==> src/rtl/dsm_cfg_pkg.sv <==
// dsm_cfg_pkg -- shared definitions for the serial configuration block.
//   state_t         : frame FSM states (IDLE, SHIFT, HOLD)
//   DEF_DATA_W      : default register word width
//   DEF_ADDR_W      : default address field width
//   DEF_NUM_REGS    : default register count
package dsm_cfg_pkg;

  localparam int DEF_DATA_W   = 9;
  localparam int DEF_ADDR_W   = 2;
  localparam int DEF_NUM_REGS = 4;

  typedef enum logic [1:0] {
    ST_IDLE  = 2'd0,
    ST_SHIFT = 2'd1,
    ST_HOLD  = 2'd2
  } state_t;

endpackage

==> src/rtl/dsm_sipo_n.sv <==
// dsm_sipo_n -- serial-in / parallel-out shift register, MSB first.
// Ports:
//   sclk : clock, posedge
//   rst  : asynchronous active-high reset, clears the register
//   en   : shift enable
//   din  : serial bit, enters at bit 0
//   q    : parallel contents, oldest bit at WIDTH-1
module dsm_sipo_n #(
  parameter int WIDTH = 8
) (
  input  logic             sclk,
  input  logic             rst,
  input  logic             en,
  input  logic             din,
  output logic [WIDTH-1:0] q
);

  generate
    if (WIDTH == 1) begin : g_one
      always_ff @(posedge sclk or posedge rst) begin
        if (rst)     q <= '0;
        else if (en) q <= din;
      end
    end else begin : g_many
      always_ff @(posedge sclk or posedge rst) begin
        if (rst)     q <= '0;
        else if (en) q <= {q[WIDTH-2:0], din};
      end
    end
  endgenerate

endmodule

==> src/rtl/dsm_serial_cfg.sv <==
// dsm_serial_cfg -- serial configuration port with shadow/active banks.
// A frame is ADDR_W address bits followed by DATA_W data bits, MSB first,
// framed by cs_n low. A complete frame writes the shadow bank; upd copies
// the whole shadow bank into the active bank driven on cfg_out.
// Optional feature: define DSM_SCFG_READBACK_EN to return active[addr]
// on sdo during the data phase; otherwise sdo is tied to 0.
// Ports:
//   sclk      : clock, all logic on posedge
//   rst       : asynchronous active-high reset
//   cs_n      : frame select, active-low
//   sdata     : serial data in, MSB first
//   upd       : commit shadow bank to active bank
//   err_clr   : clear frame_err
//   cfg_out   : active bank, register k at [k*DATA_W +: DATA_W]
//   busy      : FSM not idle
//   frame_err : sticky frame error (short, overlong or bad address)
//   sdo       : readback serial data out
module dsm_serial_cfg
  import dsm_cfg_pkg::*;
#(
  parameter int DATA_W   = DEF_DATA_W,
  parameter int ADDR_W   = DEF_ADDR_W,
  parameter int NUM_REGS = DEF_NUM_REGS
) (
  input  logic                       sclk,
  input  logic                       rst,
  input  logic                       cs_n,
  input  logic                       sdata,
  input  logic                       upd,
  input  logic                       err_clr,
  output logic [NUM_REGS*DATA_W-1:0] cfg_out,
  output logic                       busy,
  output logic                       frame_err,
  output logic                       sdo
);

  localparam int FRAME_W = ADDR_W + DATA_W;
  localparam int CNT_W   = $clog2(FRAME_W + 1);
  localparam logic [CNT_W-1:0]  CNT_LAST = CNT_W'(FRAME_W);
  localparam logic [ADDR_W:0]   REGS_LIM = (ADDR_W + 1)'(NUM_REGS);

  state_t              state, state_nxt;
  logic [CNT_W-1:0]    cnt, cnt_nxt, cnt_inc;
  logic                shift_en, frame_done, err_set, addr_ok, wr_en;
  logic [FRAME_W-2:0]  sr_q;
  logic [FRAME_W-1:0]  word_nxt;
  logic [ADDR_W-1:0]   wr_addr;
  logic [DATA_W-1:0]   wr_data;
  logic [DATA_W-1:0]   shadow [NUM_REGS];
  logic [DATA_W-1:0]   active [NUM_REGS];

  // Only FRAME_W-1 bits are stored: the last bit is used straight from
  // sdata on the capturing edge, so the write happens on that same edge.
  dsm_sipo_n #(.WIDTH(FRAME_W - 1)) u_sipo (
    .sclk (sclk),
    .rst  (rst),
    .en   (shift_en),
    .din  (sdata),
    .q    (sr_q)
  );

  assign word_nxt = {sr_q, sdata};
  assign wr_addr  = word_nxt[FRAME_W-1 -: ADDR_W];
  assign wr_data  = word_nxt[DATA_W-1:0];
  assign cnt_inc  = (cnt == CNT_LAST) ? cnt : cnt + 1'b1;
  assign busy     = (state != ST_IDLE);

  always_comb begin
    state_nxt  = state;
    cnt_nxt    = cnt;
    shift_en   = 1'b0;
    frame_done = 1'b0;
    err_set    = 1'b0;
    case (state)
      ST_IDLE: begin
        if (!cs_n) begin
          shift_en  = 1'b1;
          cnt_nxt   = CNT_W'(1);
          state_nxt = ST_SHIFT;
        end
      end
      ST_SHIFT: begin
        if (cs_n) begin
          err_set   = 1'b1;
          cnt_nxt   = '0;
          state_nxt = ST_IDLE;
        end else begin
          shift_en = 1'b1;
          cnt_nxt  = cnt_inc;
          if (cnt_inc == CNT_LAST) begin
            frame_done = 1'b1;
            state_nxt  = ST_HOLD;
          end
        end
      end
      ST_HOLD: begin
        // Extra bits are not shifted, so the written word stays intact.
        if (cs_n) begin
          cnt_nxt   = '0;
          state_nxt = ST_IDLE;
        end else begin
          err_set = 1'b1;
        end
      end
      default: begin
        cnt_nxt   = '0;
        state_nxt = ST_IDLE;
      end
    endcase
    addr_ok = ({1'b0, wr_addr} < REGS_LIM);
    wr_en   = frame_done & addr_ok;
    if (frame_done && !addr_ok) err_set = 1'b1;
  end

  always_ff @(posedge sclk or posedge rst) begin
    if (rst) begin
      state     <= ST_IDLE;
      cnt       <= '0;
      frame_err <= 1'b0;
    end else begin
      state <= state_nxt;
      cnt   <= cnt_nxt;
      // A new error on the same edge as err_clr keeps the flag set.
      if (err_set)      frame_err <= 1'b1;
      else if (err_clr) frame_err <= 1'b0;
    end
  end

  // Nonblocking update: a commit on the write edge picks up the old shadow.
  always_ff @(posedge sclk or posedge rst) begin
    if (rst) begin
      for (int k = 0; k < NUM_REGS; k++) begin
        shadow[k] <= '0;
        active[k] <= '0;
      end
    end else begin
      for (int k = 0; k < NUM_REGS; k++) begin
        if (upd) active[k] <= shadow[k];
        if (wr_en && (wr_addr == ADDR_W'(k))) shadow[k] <= wr_data;
      end
    end
  end

  generate
    for (genvar g = 0; g < NUM_REGS; g++) begin : g_out
      assign cfg_out[g*DATA_W +: DATA_W] = active[g];
    end
  endgenerate

`ifdef DSM_SCFG_READBACK_EN
  localparam logic [CNT_W-1:0] CNT_ADDR = CNT_W'(ADDR_W);

  logic                addr_edge;
  logic [ADDR_W-1:0]   rb_addr;
  logic [DATA_W-1:0]   rb_word, rb_sr;

  always_comb begin
    rb_addr   = word_nxt[ADDR_W-1:0];
    addr_edge = shift_en && (cnt_nxt == CNT_ADDR);
    rb_word   = '0;
    for (int k = 0; k < NUM_REGS; k++) begin
      if (rb_addr == ADDR_W'(k)) rb_word = active[k];
    end
  end

  // rb_sr holds the bits still to be sent; it is zero outside a readback,
  // so address-phase shifts and out-of-range addresses leave sdo at 0.
  always_ff @(posedge sclk or posedge rst) begin
    if (rst) begin
      sdo   <= 1'b0;
      rb_sr <= '0;
    end else if (addr_edge) begin
      sdo   <= rb_word[DATA_W-1];
      rb_sr <= rb_word << 1;
    end else if (shift_en && (state == ST_SHIFT)) begin
      sdo   <= rb_sr[DATA_W-1];
      rb_sr <= rb_sr << 1;
    end else begin
      sdo   <= 1'b0;
      rb_sr <= '0;
    end
  end
`else
  assign sdo = 1'b0;
`endif

endmodule

==> config.mk <==
export PLATFORM = ihp-sg13g2
export DESIGN_NAME = dsm_serial_cfg
export DESIGN_NICKNAME = d
export VERILOG_FILES = /design/src/rtl/dsm_cfg_pkg.sv /design/src/rtl/dsm_sipo_n.sv /design/src/rtl/dsm_serial_cfg.sv
export SDC_FILE = /design/constraint.sdc
export NUM_CORES = 1
export LEC_CHECK = 0
export ABC_AREA = 0
export BUFFER_PORTS_ARGS = -buffer_cell sg13g2_buf_2
export CELL_PAD_IN_SITES_DETAIL_PLACEMENT = 1
export CELL_PAD_IN_SITES_GLOBAL_PLACEMENT = 1
export CORE_MARGIN = 20
export CORE_UTILIZATION = 25
export DETAILED_ROUTE_END_ITERATION = 7
export HOLD_SLACK_MARGIN = 0.1
export PLACE_DENSITY_LB_ADDON = 0.1
export SETUP_SLACK_MARGIN = 0.2
export SLEW_MARGIN = 25
export SYNTH_ARGS = -nofsm -noshare
export SYNTH_HDL_FRONTEND = slang
export SYNTH_HIERARCHICAL = 1
export SYNTH_SLANG_ARGS = --single-unit
export TNS_END_PERCENT = 50
==> constraint.sdc <==
create_clock -name sclk -period 3.1 [get_ports sclk]
set_clock_uncertainty 0.2 [all_clocks]
set_input_delay 0.62 -clock sclk [delete_from_list [all_inputs] [get_ports sclk]]
set_output_delay 0.62 -clock sclk [all_outputs]
set_load 0.02 [all_outputs]
==> ihp-sg13g2_excerpts/config.mk <==
# Some lines of ihp-sg13g2/config.mk
# The design's config.mk overrides what is set with ?=.
export DONT_USE_CELLS += \
sg13g2_lgcp_1 \
sg13g2_sighold \
sg13g2_slgcp_1 \
sg13g2_dfrbp_2
export MIN_ROUTING_LAYER    ?= Metal2
export MAX_ROUTING_LAYER    ?= Metal5
==> ihp-sg13g2_excerpts/tech.lef <==
# Some lines of ihp-sg13g2/lef/sg13g2_tech.lef
LAYER Metal1
  TYPE ROUTING ;
  DIRECTION HORIZONTAL ;
  PITCH 0.42 ;
  WIDTH 0.16 ;
END Metal1
LAYER Metal2
  TYPE ROUTING ;
  DIRECTION VERTICAL ;
  PITCH 0.48 ;
  WIDTH 0.20 ;
END Metal2
LAYER Metal3
  TYPE ROUTING ;
  DIRECTION HORIZONTAL ;
  PITCH 0.42 ;
  WIDTH 0.20 ;
END Metal3
LAYER Metal4
  TYPE ROUTING ;
  DIRECTION VERTICAL ;
  PITCH 0.48 ;
  WIDTH 0.20 ;
END Metal4
LAYER Metal5
  TYPE ROUTING ;
  DIRECTION HORIZONTAL ;
  PITCH 0.42 ;
  WIDTH 0.20 ;
END Metal5
# Some lines of ihp-sg13g2/lef/sg13g2_stdcell.lef
SITE CoreSite
  CLASS CORE ;
  SIZE 0.48 BY 3.78 ;
END CoreSite
==> ihp-sg13g2_excerpts/setRC.tcl <==
# Some lines of ihp-sg13g2/setRC.tcl
# kohm/um and pF/um, for estimates until the routed wires are extracted.
set_layer_rc -layer Metal2 -resistance 2.53519E-03 -capacitance 1.69121E-04
set_layer_rc -layer Metal3 -resistance 1.54329E-03 -capacitance 1.82832E-04
set_layer_rc -layer Metal4 -resistance 6.31424E-04 -capacitance 1.66454E-04
set_layer_rc -layer Metal5 -resistance 6.84051E-04 -capacitance 8.57431E-05
set_wire_rc -signal -resistance 2.07259E-03 -capacitance 1.73072E-04
set_wire_rc -clock -resistance 2.48603E-03 -capacitance 1.44812E-04
==> ihp-sg13g2_excerpts/cells.lib <==
/* Excerpt of the cell library that the flow read, with its values unchanged. Cells: for some kinds
   of gate, the type with the most total area after synthesis. Some cells of the worst setup path
   after synthesis are included. Some of that path's arcs have their delay table, in full. Where
   several tables fit an arc's edges, the slowest sets its delay; tables that set no delay on this
   path are left out. Further tables are examples, with their first few index points only. Other
   cells, attributes and tables are omitted. */
/* ihp-sg13g2/lib/sg13g2_stdcell_typ_1p20V_25C.lib */
library (sg13g2_stdcell_typ_1p20V_25C) {
  delay_model : table_lookup;
  capacitive_load_unit (1,pf);
  leakage_power_unit : "1pW";
  time_unit : "1ns";
  voltage_unit : "1V";
  nom_temperature : 25;
  nom_voltage : 1.2;
  operating_conditions (sg13g2_stdcell_typ_1p20V_25C) {
    process : 1;
    temperature : 25;
    voltage : 1.2;
  }
  lu_table_template (TIMING_DELAY_7x7ds1) {
    variable_1 : input_net_transition;
    variable_2 : total_output_net_capacitance;
  }
  power_lut_template (passive_POWER_7x1ds1) {
    variable_1 : input_transition_time;
  }
  cell (sg13g2_a21oi_1) {
    area : 9.072;
    cell_leakage_power : 114.477;
    pin (Y) {
      direction : "output";
      function : "!((A1*A2)+B1)";
      max_capacitance : 0.3;
    }
    pin (A1) {
      direction : "input";
      capacitance : 0.00301392;
      rise_capacitance : 0.00298592;
      fall_capacitance : 0.00304192;
    }
    pin (A2) {
      direction : "input";
      capacitance : 0.00304949;
      rise_capacitance : 0.00309582;
      fall_capacitance : 0.00300316;
    }
    pin (B1) {
      direction : "input";
      capacitance : 0.00287829;
      rise_capacitance : 0.0029488;
      fall_capacitance : 0.00280779;
    }
  }
  cell (sg13g2_buf_1) {
    area : 7.2576;
    pin (X) {
      direction : "output";
      function : "A";
      max_capacitance : 0.3;
      timing () {
        related_pin : "A";
        timing_sense : positive_unate;
        timing_type : combinational;
        cell_rise (TIMING_DELAY_7x7ds1) {
          index_1 ("0.0186, 0.0966, 0.174, 0.3294, 0.6408, 1.263, 2.5074");
          index_2 ("0.001, 0.0234, 0.039, 0.0648, 0.108, 0.18, 0.3");
          values ( \
            "0.0497009, 0.115315, 0.158891, 0.230819, 0.350969, 0.551218, 0.884669", \
            "0.0829743, 0.149228, 0.192875, 0.26469, 0.385024, 0.585176, 0.91895", \
            "0.103788, 0.170779, 0.214343, 0.286279, 0.406452, 0.606907, 0.940268", \
            "0.132908, 0.202704, 0.246186, 0.317797, 0.437829, 0.63809, 0.971759", \
            "0.172056, 0.249008, 0.292117, 0.363637, 0.483223, 0.683356, 1.01661", \
            "0.224761, 0.315172, 0.358203, 0.429152, 0.5489, 0.747993, 1.08054", \
            "0.295565, 0.406667, 0.45348, 0.525325, 0.64542, 0.845755, 1.1786" \
          );
        }
      }
    }
    pin (A) {
      direction : "input";
      capacitance : 0.00226339;
      rise_capacitance : 0.00229273;
      fall_capacitance : 0.00223405;
    }
  }
  cell (sg13g2_buf_8) {
    area : 23.5872;
    cell_leakage_power : 692.69;
    pin (X) {
      direction : "output";
      function : "A";
      max_capacitance : 2.4;
    }
    pin (A) {
      direction : "input";
      capacitance : 0.00856578;
      rise_capacitance : 0.00870885;
      fall_capacitance : 0.00842272;
    }
  }
  cell (sg13g2_dfrbpq_1) {
    area : 48.9888;
    cell_leakage_power : 510.516;
    pin (Q) {
      direction : "output";
      function : "IQ";
      max_capacitance : 0.3;
    }
    pin (CLK) {
      direction : "input";
      capacitance : 0.00276968;
      rise_capacitance : 0.00296935;
      fall_capacitance : 0.00253673;
      internal_power () {
        rise_power (passive_POWER_7x1ds1) {
          index_1 ("0.0186, 0.0966");
          values ( \
            "0.0110468, 0.0106605" \
          );
        }
      }
    }
    pin (D) {
      direction : "input";
      capacitance : 0.00141962;
      rise_capacitance : 0.00140953;
      fall_capacitance : 0.00142972;
    }
    pin (RESET_B) {
      direction : "input";
      capacitance : 0.00508666;
      rise_capacitance : 0.00509659;
      fall_capacitance : 0.00507838;
    }
    ff (IQ,IQN) {
      clear : "RESET_B'";
      clocked_on : "CLK";
      next_state : "D";
    }
  }
  cell (sg13g2_mux2_1) {
    area : 18.144;
    cell_leakage_power : 246.339;
    pin (X) {
      direction : "output";
      function : "(!S*A0)+(S*A1)";
      max_capacitance : 0.3;
      timing () {
        related_pin : "S";
        timing_sense : negative_unate;
        timing_type : combinational;
        when : "(A0 * !A1)";
        cell_fall (TIMING_DELAY_7x7ds1) {
          index_1 ("0.0186, 0.0966, 0.174, 0.3294, 0.6408, 1.263, 2.5074");
          index_2 ("0.001, 0.0234, 0.039, 0.0648, 0.108, 0.18, 0.3");
          values ( \
            "0.138607, 0.204684, 0.240811, 0.299048, 0.395457, 0.555442, 0.821987", \
            "0.171992, 0.237997, 0.274246, 0.332492, 0.428918, 0.58914, 0.855724", \
            "0.193266, 0.259153, 0.295551, 0.353757, 0.450214, 0.610351, 0.876965", \
            "0.223782, 0.289763, 0.326061, 0.384371, 0.480781, 0.640974, 0.90745", \
            "0.268417, 0.334422, 0.370815, 0.429111, 0.525507, 0.685743, 0.952196", \
            "0.330238, 0.396961, 0.433315, 0.491585, 0.588106, 0.748273, 1.01484", \
            "0.412935, 0.481315, 0.517845, 0.576458, 0.672935, 0.833431, 1.0999" \
          );
        }
      }
    }
    pin (A0) {
      direction : "input";
      capacitance : 0.00278055;
      rise_capacitance : 0.00282301;
      fall_capacitance : 0.00273808;
    }
    pin (A1) {
      direction : "input";
      capacitance : 0.00288461;
      rise_capacitance : 0.0029269;
      fall_capacitance : 0.00284232;
    }
    pin (S) {
      direction : "input";
      capacitance : 0.00505031;
      rise_capacitance : 0.00509659;
      fall_capacitance : 0.00500403;
    }
  }
  cell (sg13g2_o21ai_1) {
    area : 9.072;
    cell_leakage_power : 126.64;
    pin (Y) {
      direction : "output";
      function : "!((A1+A2)*B1)";
      max_capacitance : 0.3;
    }
    pin (A1) {
      direction : "input";
      capacitance : 0.00337155;
      rise_capacitance : 0.00346418;
      fall_capacitance : 0.00327892;
    }
    pin (A2) {
      direction : "input";
      capacitance : 0.0033406;
      rise_capacitance : 0.00352754;
      fall_capacitance : 0.00315366;
    }
    pin (B1) {
      direction : "input";
      capacitance : 0.00320963;
      rise_capacitance : 0.00329962;
      fall_capacitance : 0.00311964;
    }
  }
}
Yosys cells after proc, flatten, opt, wreduce, memory -nomap -nowiden
Cells that the tools add are included.
- bits of input ports: 6
- flip-flop bits (word level): 89
- output and inout bits: 39
- word-level logic and storage cells: 53
- eq/ne operators: 10
- add/subtract/negate cells: 1
- reduce and logical (&&, ||, !) cells: 11
- mux-type cells: 19
- operators by type and width (kind ; count):
    4-bit 2-to-1 mux ; 4
    4-bit one-hot mux with 3 select lines ; 1
    4-bit equality test, second input constant ; 2
    1-bit 2-to-1 mux ; 8
    2-bit 2-to-1 mux ; 4
    2-bit equality test, second input constant ; 3
    2-bit one-hot mux with 3 select lines ; 1
    4-bit by 1-bit adder with 4-bit output, second input constant ; 1
    2-bit by 1-bit equality test with 1-bit output, second input constant ; 2
    1-bit logical AND ; 4
    2-bit logical NOT ; 2
    2-bit != test, second input constant ; 2
    2-bit nonzero test ; 2
    3-bit != test, second input constant ; 1
    3-bit AND reduction ; 1
    1-bit one-hot mux with 2 select lines ; 1
    2-bit AND reduction ; 1
    2-bit OR reduction ; 1

Longest topological paths before layout
- word-level depth: 7
- depth in mapped cells: 6
- gate-level depth less buffers: 4

Modules after synthesis
The synthesis kept the hierarchy.
- modules (own cells, without submodules) (module ; sequential area each (um^2) ; times used ; cells each ; area each (um^2)):
    dsm_serial_cfg ; 3870.1 ; 1 ; 216 ; 5822.4
    dsm_sipo_n ; 489.9 ; 1 ; 22 ; 722.1

Worst setup path after synthesis
No wires, ideal clock.
- path type: in2reg
- start point: input port upd
- end point: register active, in the netlist cfg_out[0]
- stages on the path: 3
- arrival: 1213 ps
- required time: 2778 ps
- buffers on the path: 2
- setup slack: 1565 ps
- library setup time: 122 ps
- cell sequence: buf_1 > buf_1 > mux2_1
- RTL lines (element ; line ; source):
    start: declaration ; dsm_serial_cfg.sv:29 ; input logic upd,
    end signal: indexed assignment ; dsm_serial_cfg.sv:138 ; if (upd) active[k] <= shadow[k];
    end: declaration ; dsm_serial_cfg.sv:50 ; logic [DATA_W-1:0] active [NUM_REGS];
No word-level cell between the ends.

Worst setup path after layout
- start point: register state[0]
- end point: output port busy
- longest elaborated chain between the ends: 1
- ends and longest elaborated chain (element ; line ; source):
    start: declaration ; dsm_serial_cfg.sv:42 ; state_t state, state_nxt;
    start signal: assignment ; dsm_serial_cfg.sv:121 ; state <= state_nxt;
    2-bit nonzero test ; dsm_serial_cfg.sv:66 ; assign busy = (state != ST_IDLE);
    end: declaration ; dsm_serial_cfg.sv:32 ; output logic busy,
No other way between the ends.

Use of the excerpt's cells after synthesis
- instances and area (cell ; count ; total area (um^2)):
    dfrbpq_1 ; 89 ; 4360.0
    mux2_1 ; 82 ; 1487.8
    buf_8 ; 3 ; 70.8
    o21ai_1 ; 7 ; 63.5
    a21oi_1 ; 5 ; 45.4
    buf_1 ; 6 ; 43.5
    other types (23) ; 46 ; 473.5
    total ; 238 ; 6544.5

Slew, load and delay along the worst setup path after synthesis
No wires, ideal clock.
- path type: in2reg
- input arrival: 0.6200 ns
- arc by arc (cell ; pins ; transitions ; input transition (ns) ; fanout ; load capacitance (pF) ; cell delay (ns) ; arrival at the output (ns)):
    buf_1 ; A -> X ; rise -> rise ; 0.0000 ; 9 ; 0.0375 ; 0.1465 ; 0.7665
    buf_1 ; A -> X ; rise -> rise ; 0.1603 ; 10 ; 0.0510 ; 0.2439 ; 1.0104
    mux2_1 ; S -> X ; rise -> fall ; 0.2153 ; 1 ; 0.0014 ; 0.2026 ; 1.2130
- arrival: 1.2130 ns
- required time: 2.7779 ns
- setup slack: 1.5649 ns

==> reports/metrics.csv <==
stage,metric,value,unit
power,total power,0.00289,W
timing,max-fanout violation count,1,
setup_path,crit path buf inv count,2,
setup_path,Worst Path Max Fanout,8,
place,Placement Setup Slack,1050,ps
clock_tree,clock slew at reported path FFs,30,ps
clock_tree,post-CTS setup buffers,0,
timing,final hold slack,95.2,ps
setup_path,Crit path largest cell delay,180,ps
drt,drt total wl,11700,µm
power,P_leak,1150,nW
synthesis,post-synthesis sequential area ratio,0.666,
timing,Final Hold Viols,0,
synthesis,synth unique cells,29,
synthesis,Synth area leaders,"dfrbpq_1, mux2_1, buf_8",
drt,WL per Instance,36.6,µm
die,initial core utilization,0.256,
drt,DRT Pass-1 Iters,4,
cells_and_area,Synth-to-Final Area Change,17.9,%
cells_and_area,nets,320,
power,Power Dens Cells,374,nW/µm²
synthesis,prevailing post-synth register cell,dfrbpq_1,
timing,Max Slew Vio Count,0,
synthesis,area of the mapped netlist,6540,µm²
die,die span in x,202,µm
timing,slew of the pin with the lowest slew margin,464,ps
cells_and_area,"commonest non-fill, non-tap cell in the layout",dfrbpq_1,
setup_path,crit path DAT,890,ps
timing,max_slew headroom,0.815,
global_routing,busiest grt layer,Metal2,
clock_tree,Clock Tree Root,buf_8,
status,failing checks,max-fanout violations,
timing,# setup viols final,0,
drt,vias per cell,6.31,
status,status,"complete, but fails checks",
cells_and_area,ratio of cells with drive above 1 in the final layout,0.213,
setup_path,Setup CP Type,reg2out,
synthesis,multiplexer share of the synthesized area,0.227,
clock_tree,CTS H-tree depth,4,
setup_path,CP cell instances,buf_1 > or2_2 > buf_2,
global_routing,first-pass GRT wire length,18100,µm
global_routing,global route overflow,0,
global_routing,Metal3 track demand over resource,0.0688,
synthesis,XOR/XNOR Fraction of Synth Area,0.00444,
drt,total number of vias,2014,
place,IO Port Bufs,43,
die,tap cell count,0,
clock_tree,CTS tree,built,
synthesis,simple-gate share of the synthesized area,0.0430,
place,routability cong.,0.493,
synthesis,number of register bits inferred by synthesis,89,
global_routing,Metal2 GRT Util,0.0953,
cells_and_area,number of diodes,0,
place,half-perimeter wire length after placement,8610,µm
synthesis,"Net Count, Synth",244,
clock_tree,Sink Count,89,
setup_path,Worst Setup Start Kind,register,
timing,minimum clock period after layout,1710,ps
drt,initial DRC count,22,
synthesis,Avg Synthesized Cell Area,27.5,µm²
cells_and_area,most frequent cells in the layout,"dfrbpq_1, mux2_1, buf_2",
timing,Sum Neg Setup Slack,0,ps
power,peak supply drop,0.00229,V
setup_path,CP max stage cell,dfrbpq_1,
setup_path,"CP delay by family, top",buffers and inverters,
global_routing,largest net degree at the start of global routing,17,
setup_path,Setup crit start,state[0],
synthesis,Ys Warns,4,
global_routing,initial antenna violation count,0,
clock_tree,Post-CTS Hold Buffers,0,
timing,RSZ-0062 raised after global routing,false,
clock_tree,Num CTS Buffers,17,
worst_hold_path,Hold Path Class,reg2reg,
die,# IOs,45,
flow_run,Max Cap Viol,0,
die,Core Area,25600,µm²
synthesis,compound-cell area share of the yosys netlist,0.0202,
setup_path,R2R Path Start,state[1],
timing,Max Fclk,0.584,GHz
global_routing,number of global-route vias before repair,2381,
synthesis,share of the synthesized area in the top cell type,0.666,
timing,final worst slack,1390,ps
setup_path,Critical Path End Type,primary output,
synthesis,largest family of logic cells by synthesized area,multiplexers,
clock_tree,clock insertion delay at the later pin of the skew report,290,ps
synthesis,cell taking the most area after synthesis,dfrbpq_1,
die,row cnt,42,
setup_path,worst path required time,2280,ps
clock_tree,post-CTS resize count,0,
timing,fin crit share,0.552,
die,die area,40700,µm²
synthesis,Mapped Cells,238,
global_routing,grt Metal4 use,0.000538,
clock_tree,Clock Path Buffers,2,
drt,DRC Markers,0,
global_routing,GRT Util Overall,0.0405,
die,die height,202,µm
worst_hold_path,HP Start,frame_err,
drt,remaining antenna violation count,0,
## path summary, 6_finish.rpt
kind	slack (ps)	cells past startpoint	to
worst max-delay path	1390	3	busy
min in group asynchronous	400	2	u_sipo/q[8]
max in group asynchronous	1560	5	cfg_out[13]
worst max register to register	1500	5	shadow[24]
worst min-delay path	100	2	frame_err
worst min register to register	100	2	frame_err
## report_power, final
part | internal [W] | switching [W] | total [W]
Combinational | 0.0000436 | 0.0000445 | 0.0000882
Sequential | 0.00161 | 0.0000494 | 0.00166
Clock | 0.000778 | 0.000358 | 0.00114
Total | 0.00244 | 0.000452 | 0.00289
## per-layer routing
metal | vias to the layer above | wire length [µm]
Metal2 | 941 | 6150
Metal5 | - | 0
Metal4 | 0 | 38
Metal3 | 3 | 5500
Metal1 | 1070 | -
## cell usage after synthesis (2+ instances only)
library cell  count
a21oi_1           5
buf_1             6
buf_4             3
buf_8             3
dfrbpq_1         89
inv_1             8
mux2_1           82
nand2_1           3
nand2b_1          3
nand4_1           3
nor2_1            3
nor2_2            2
nor2b_1           3
nor3_1            2
o21ai_1           7
or2_2             3
## stage by stage
step                      area [µm²]   util  std cells
after floorplan                 6540      -        238
after global placement          6930  0.271        295
after CTS                       7720  0.301        319
final                           7720  0.301        319
after detailed placement        6930  0.271        295
after global routing            7720  0.301        319
## worst min-delay path: cells and delay by family (launching register included)
family	cells	cell delay, ps
flops	1	180
compound gates	1	50
buf+inv	1	40
## kinds of logic (layout without fill, tap and decap cells)
family | Yosys count | count (layout)
flops | 89 | 89
mux | 82 | 82
xor+xnor | 2 | 2
other cells | 1 | 1
buf+inv | 21 | 102
compound gates | 14 | 14
simple gates | 29 | 29
## area by class of cell
| cell class | instances | area, µm² |
|---|---|---|
| clock buffers | 17 | 749 |
| clock inverters | 7 | 38.1 |
| fillers | 1699 | 17900 |
| inverters | 8 | 43.5 |
| multi-input cells | 127 | 1930 |
| flip-flops and latches | 89 | 4360 |
| tie cells | 1 | 7.26 |
| repair buffers | 70 | 588 |
## flip-flops by register name, summed over array words and instances (netlist names)
signal,count
cnt,4
cfg_out,36
shadow,36
u_sipo/q,10
state,2
frame_err,1
Note: power is estimated with default switching activity, not from simulation.
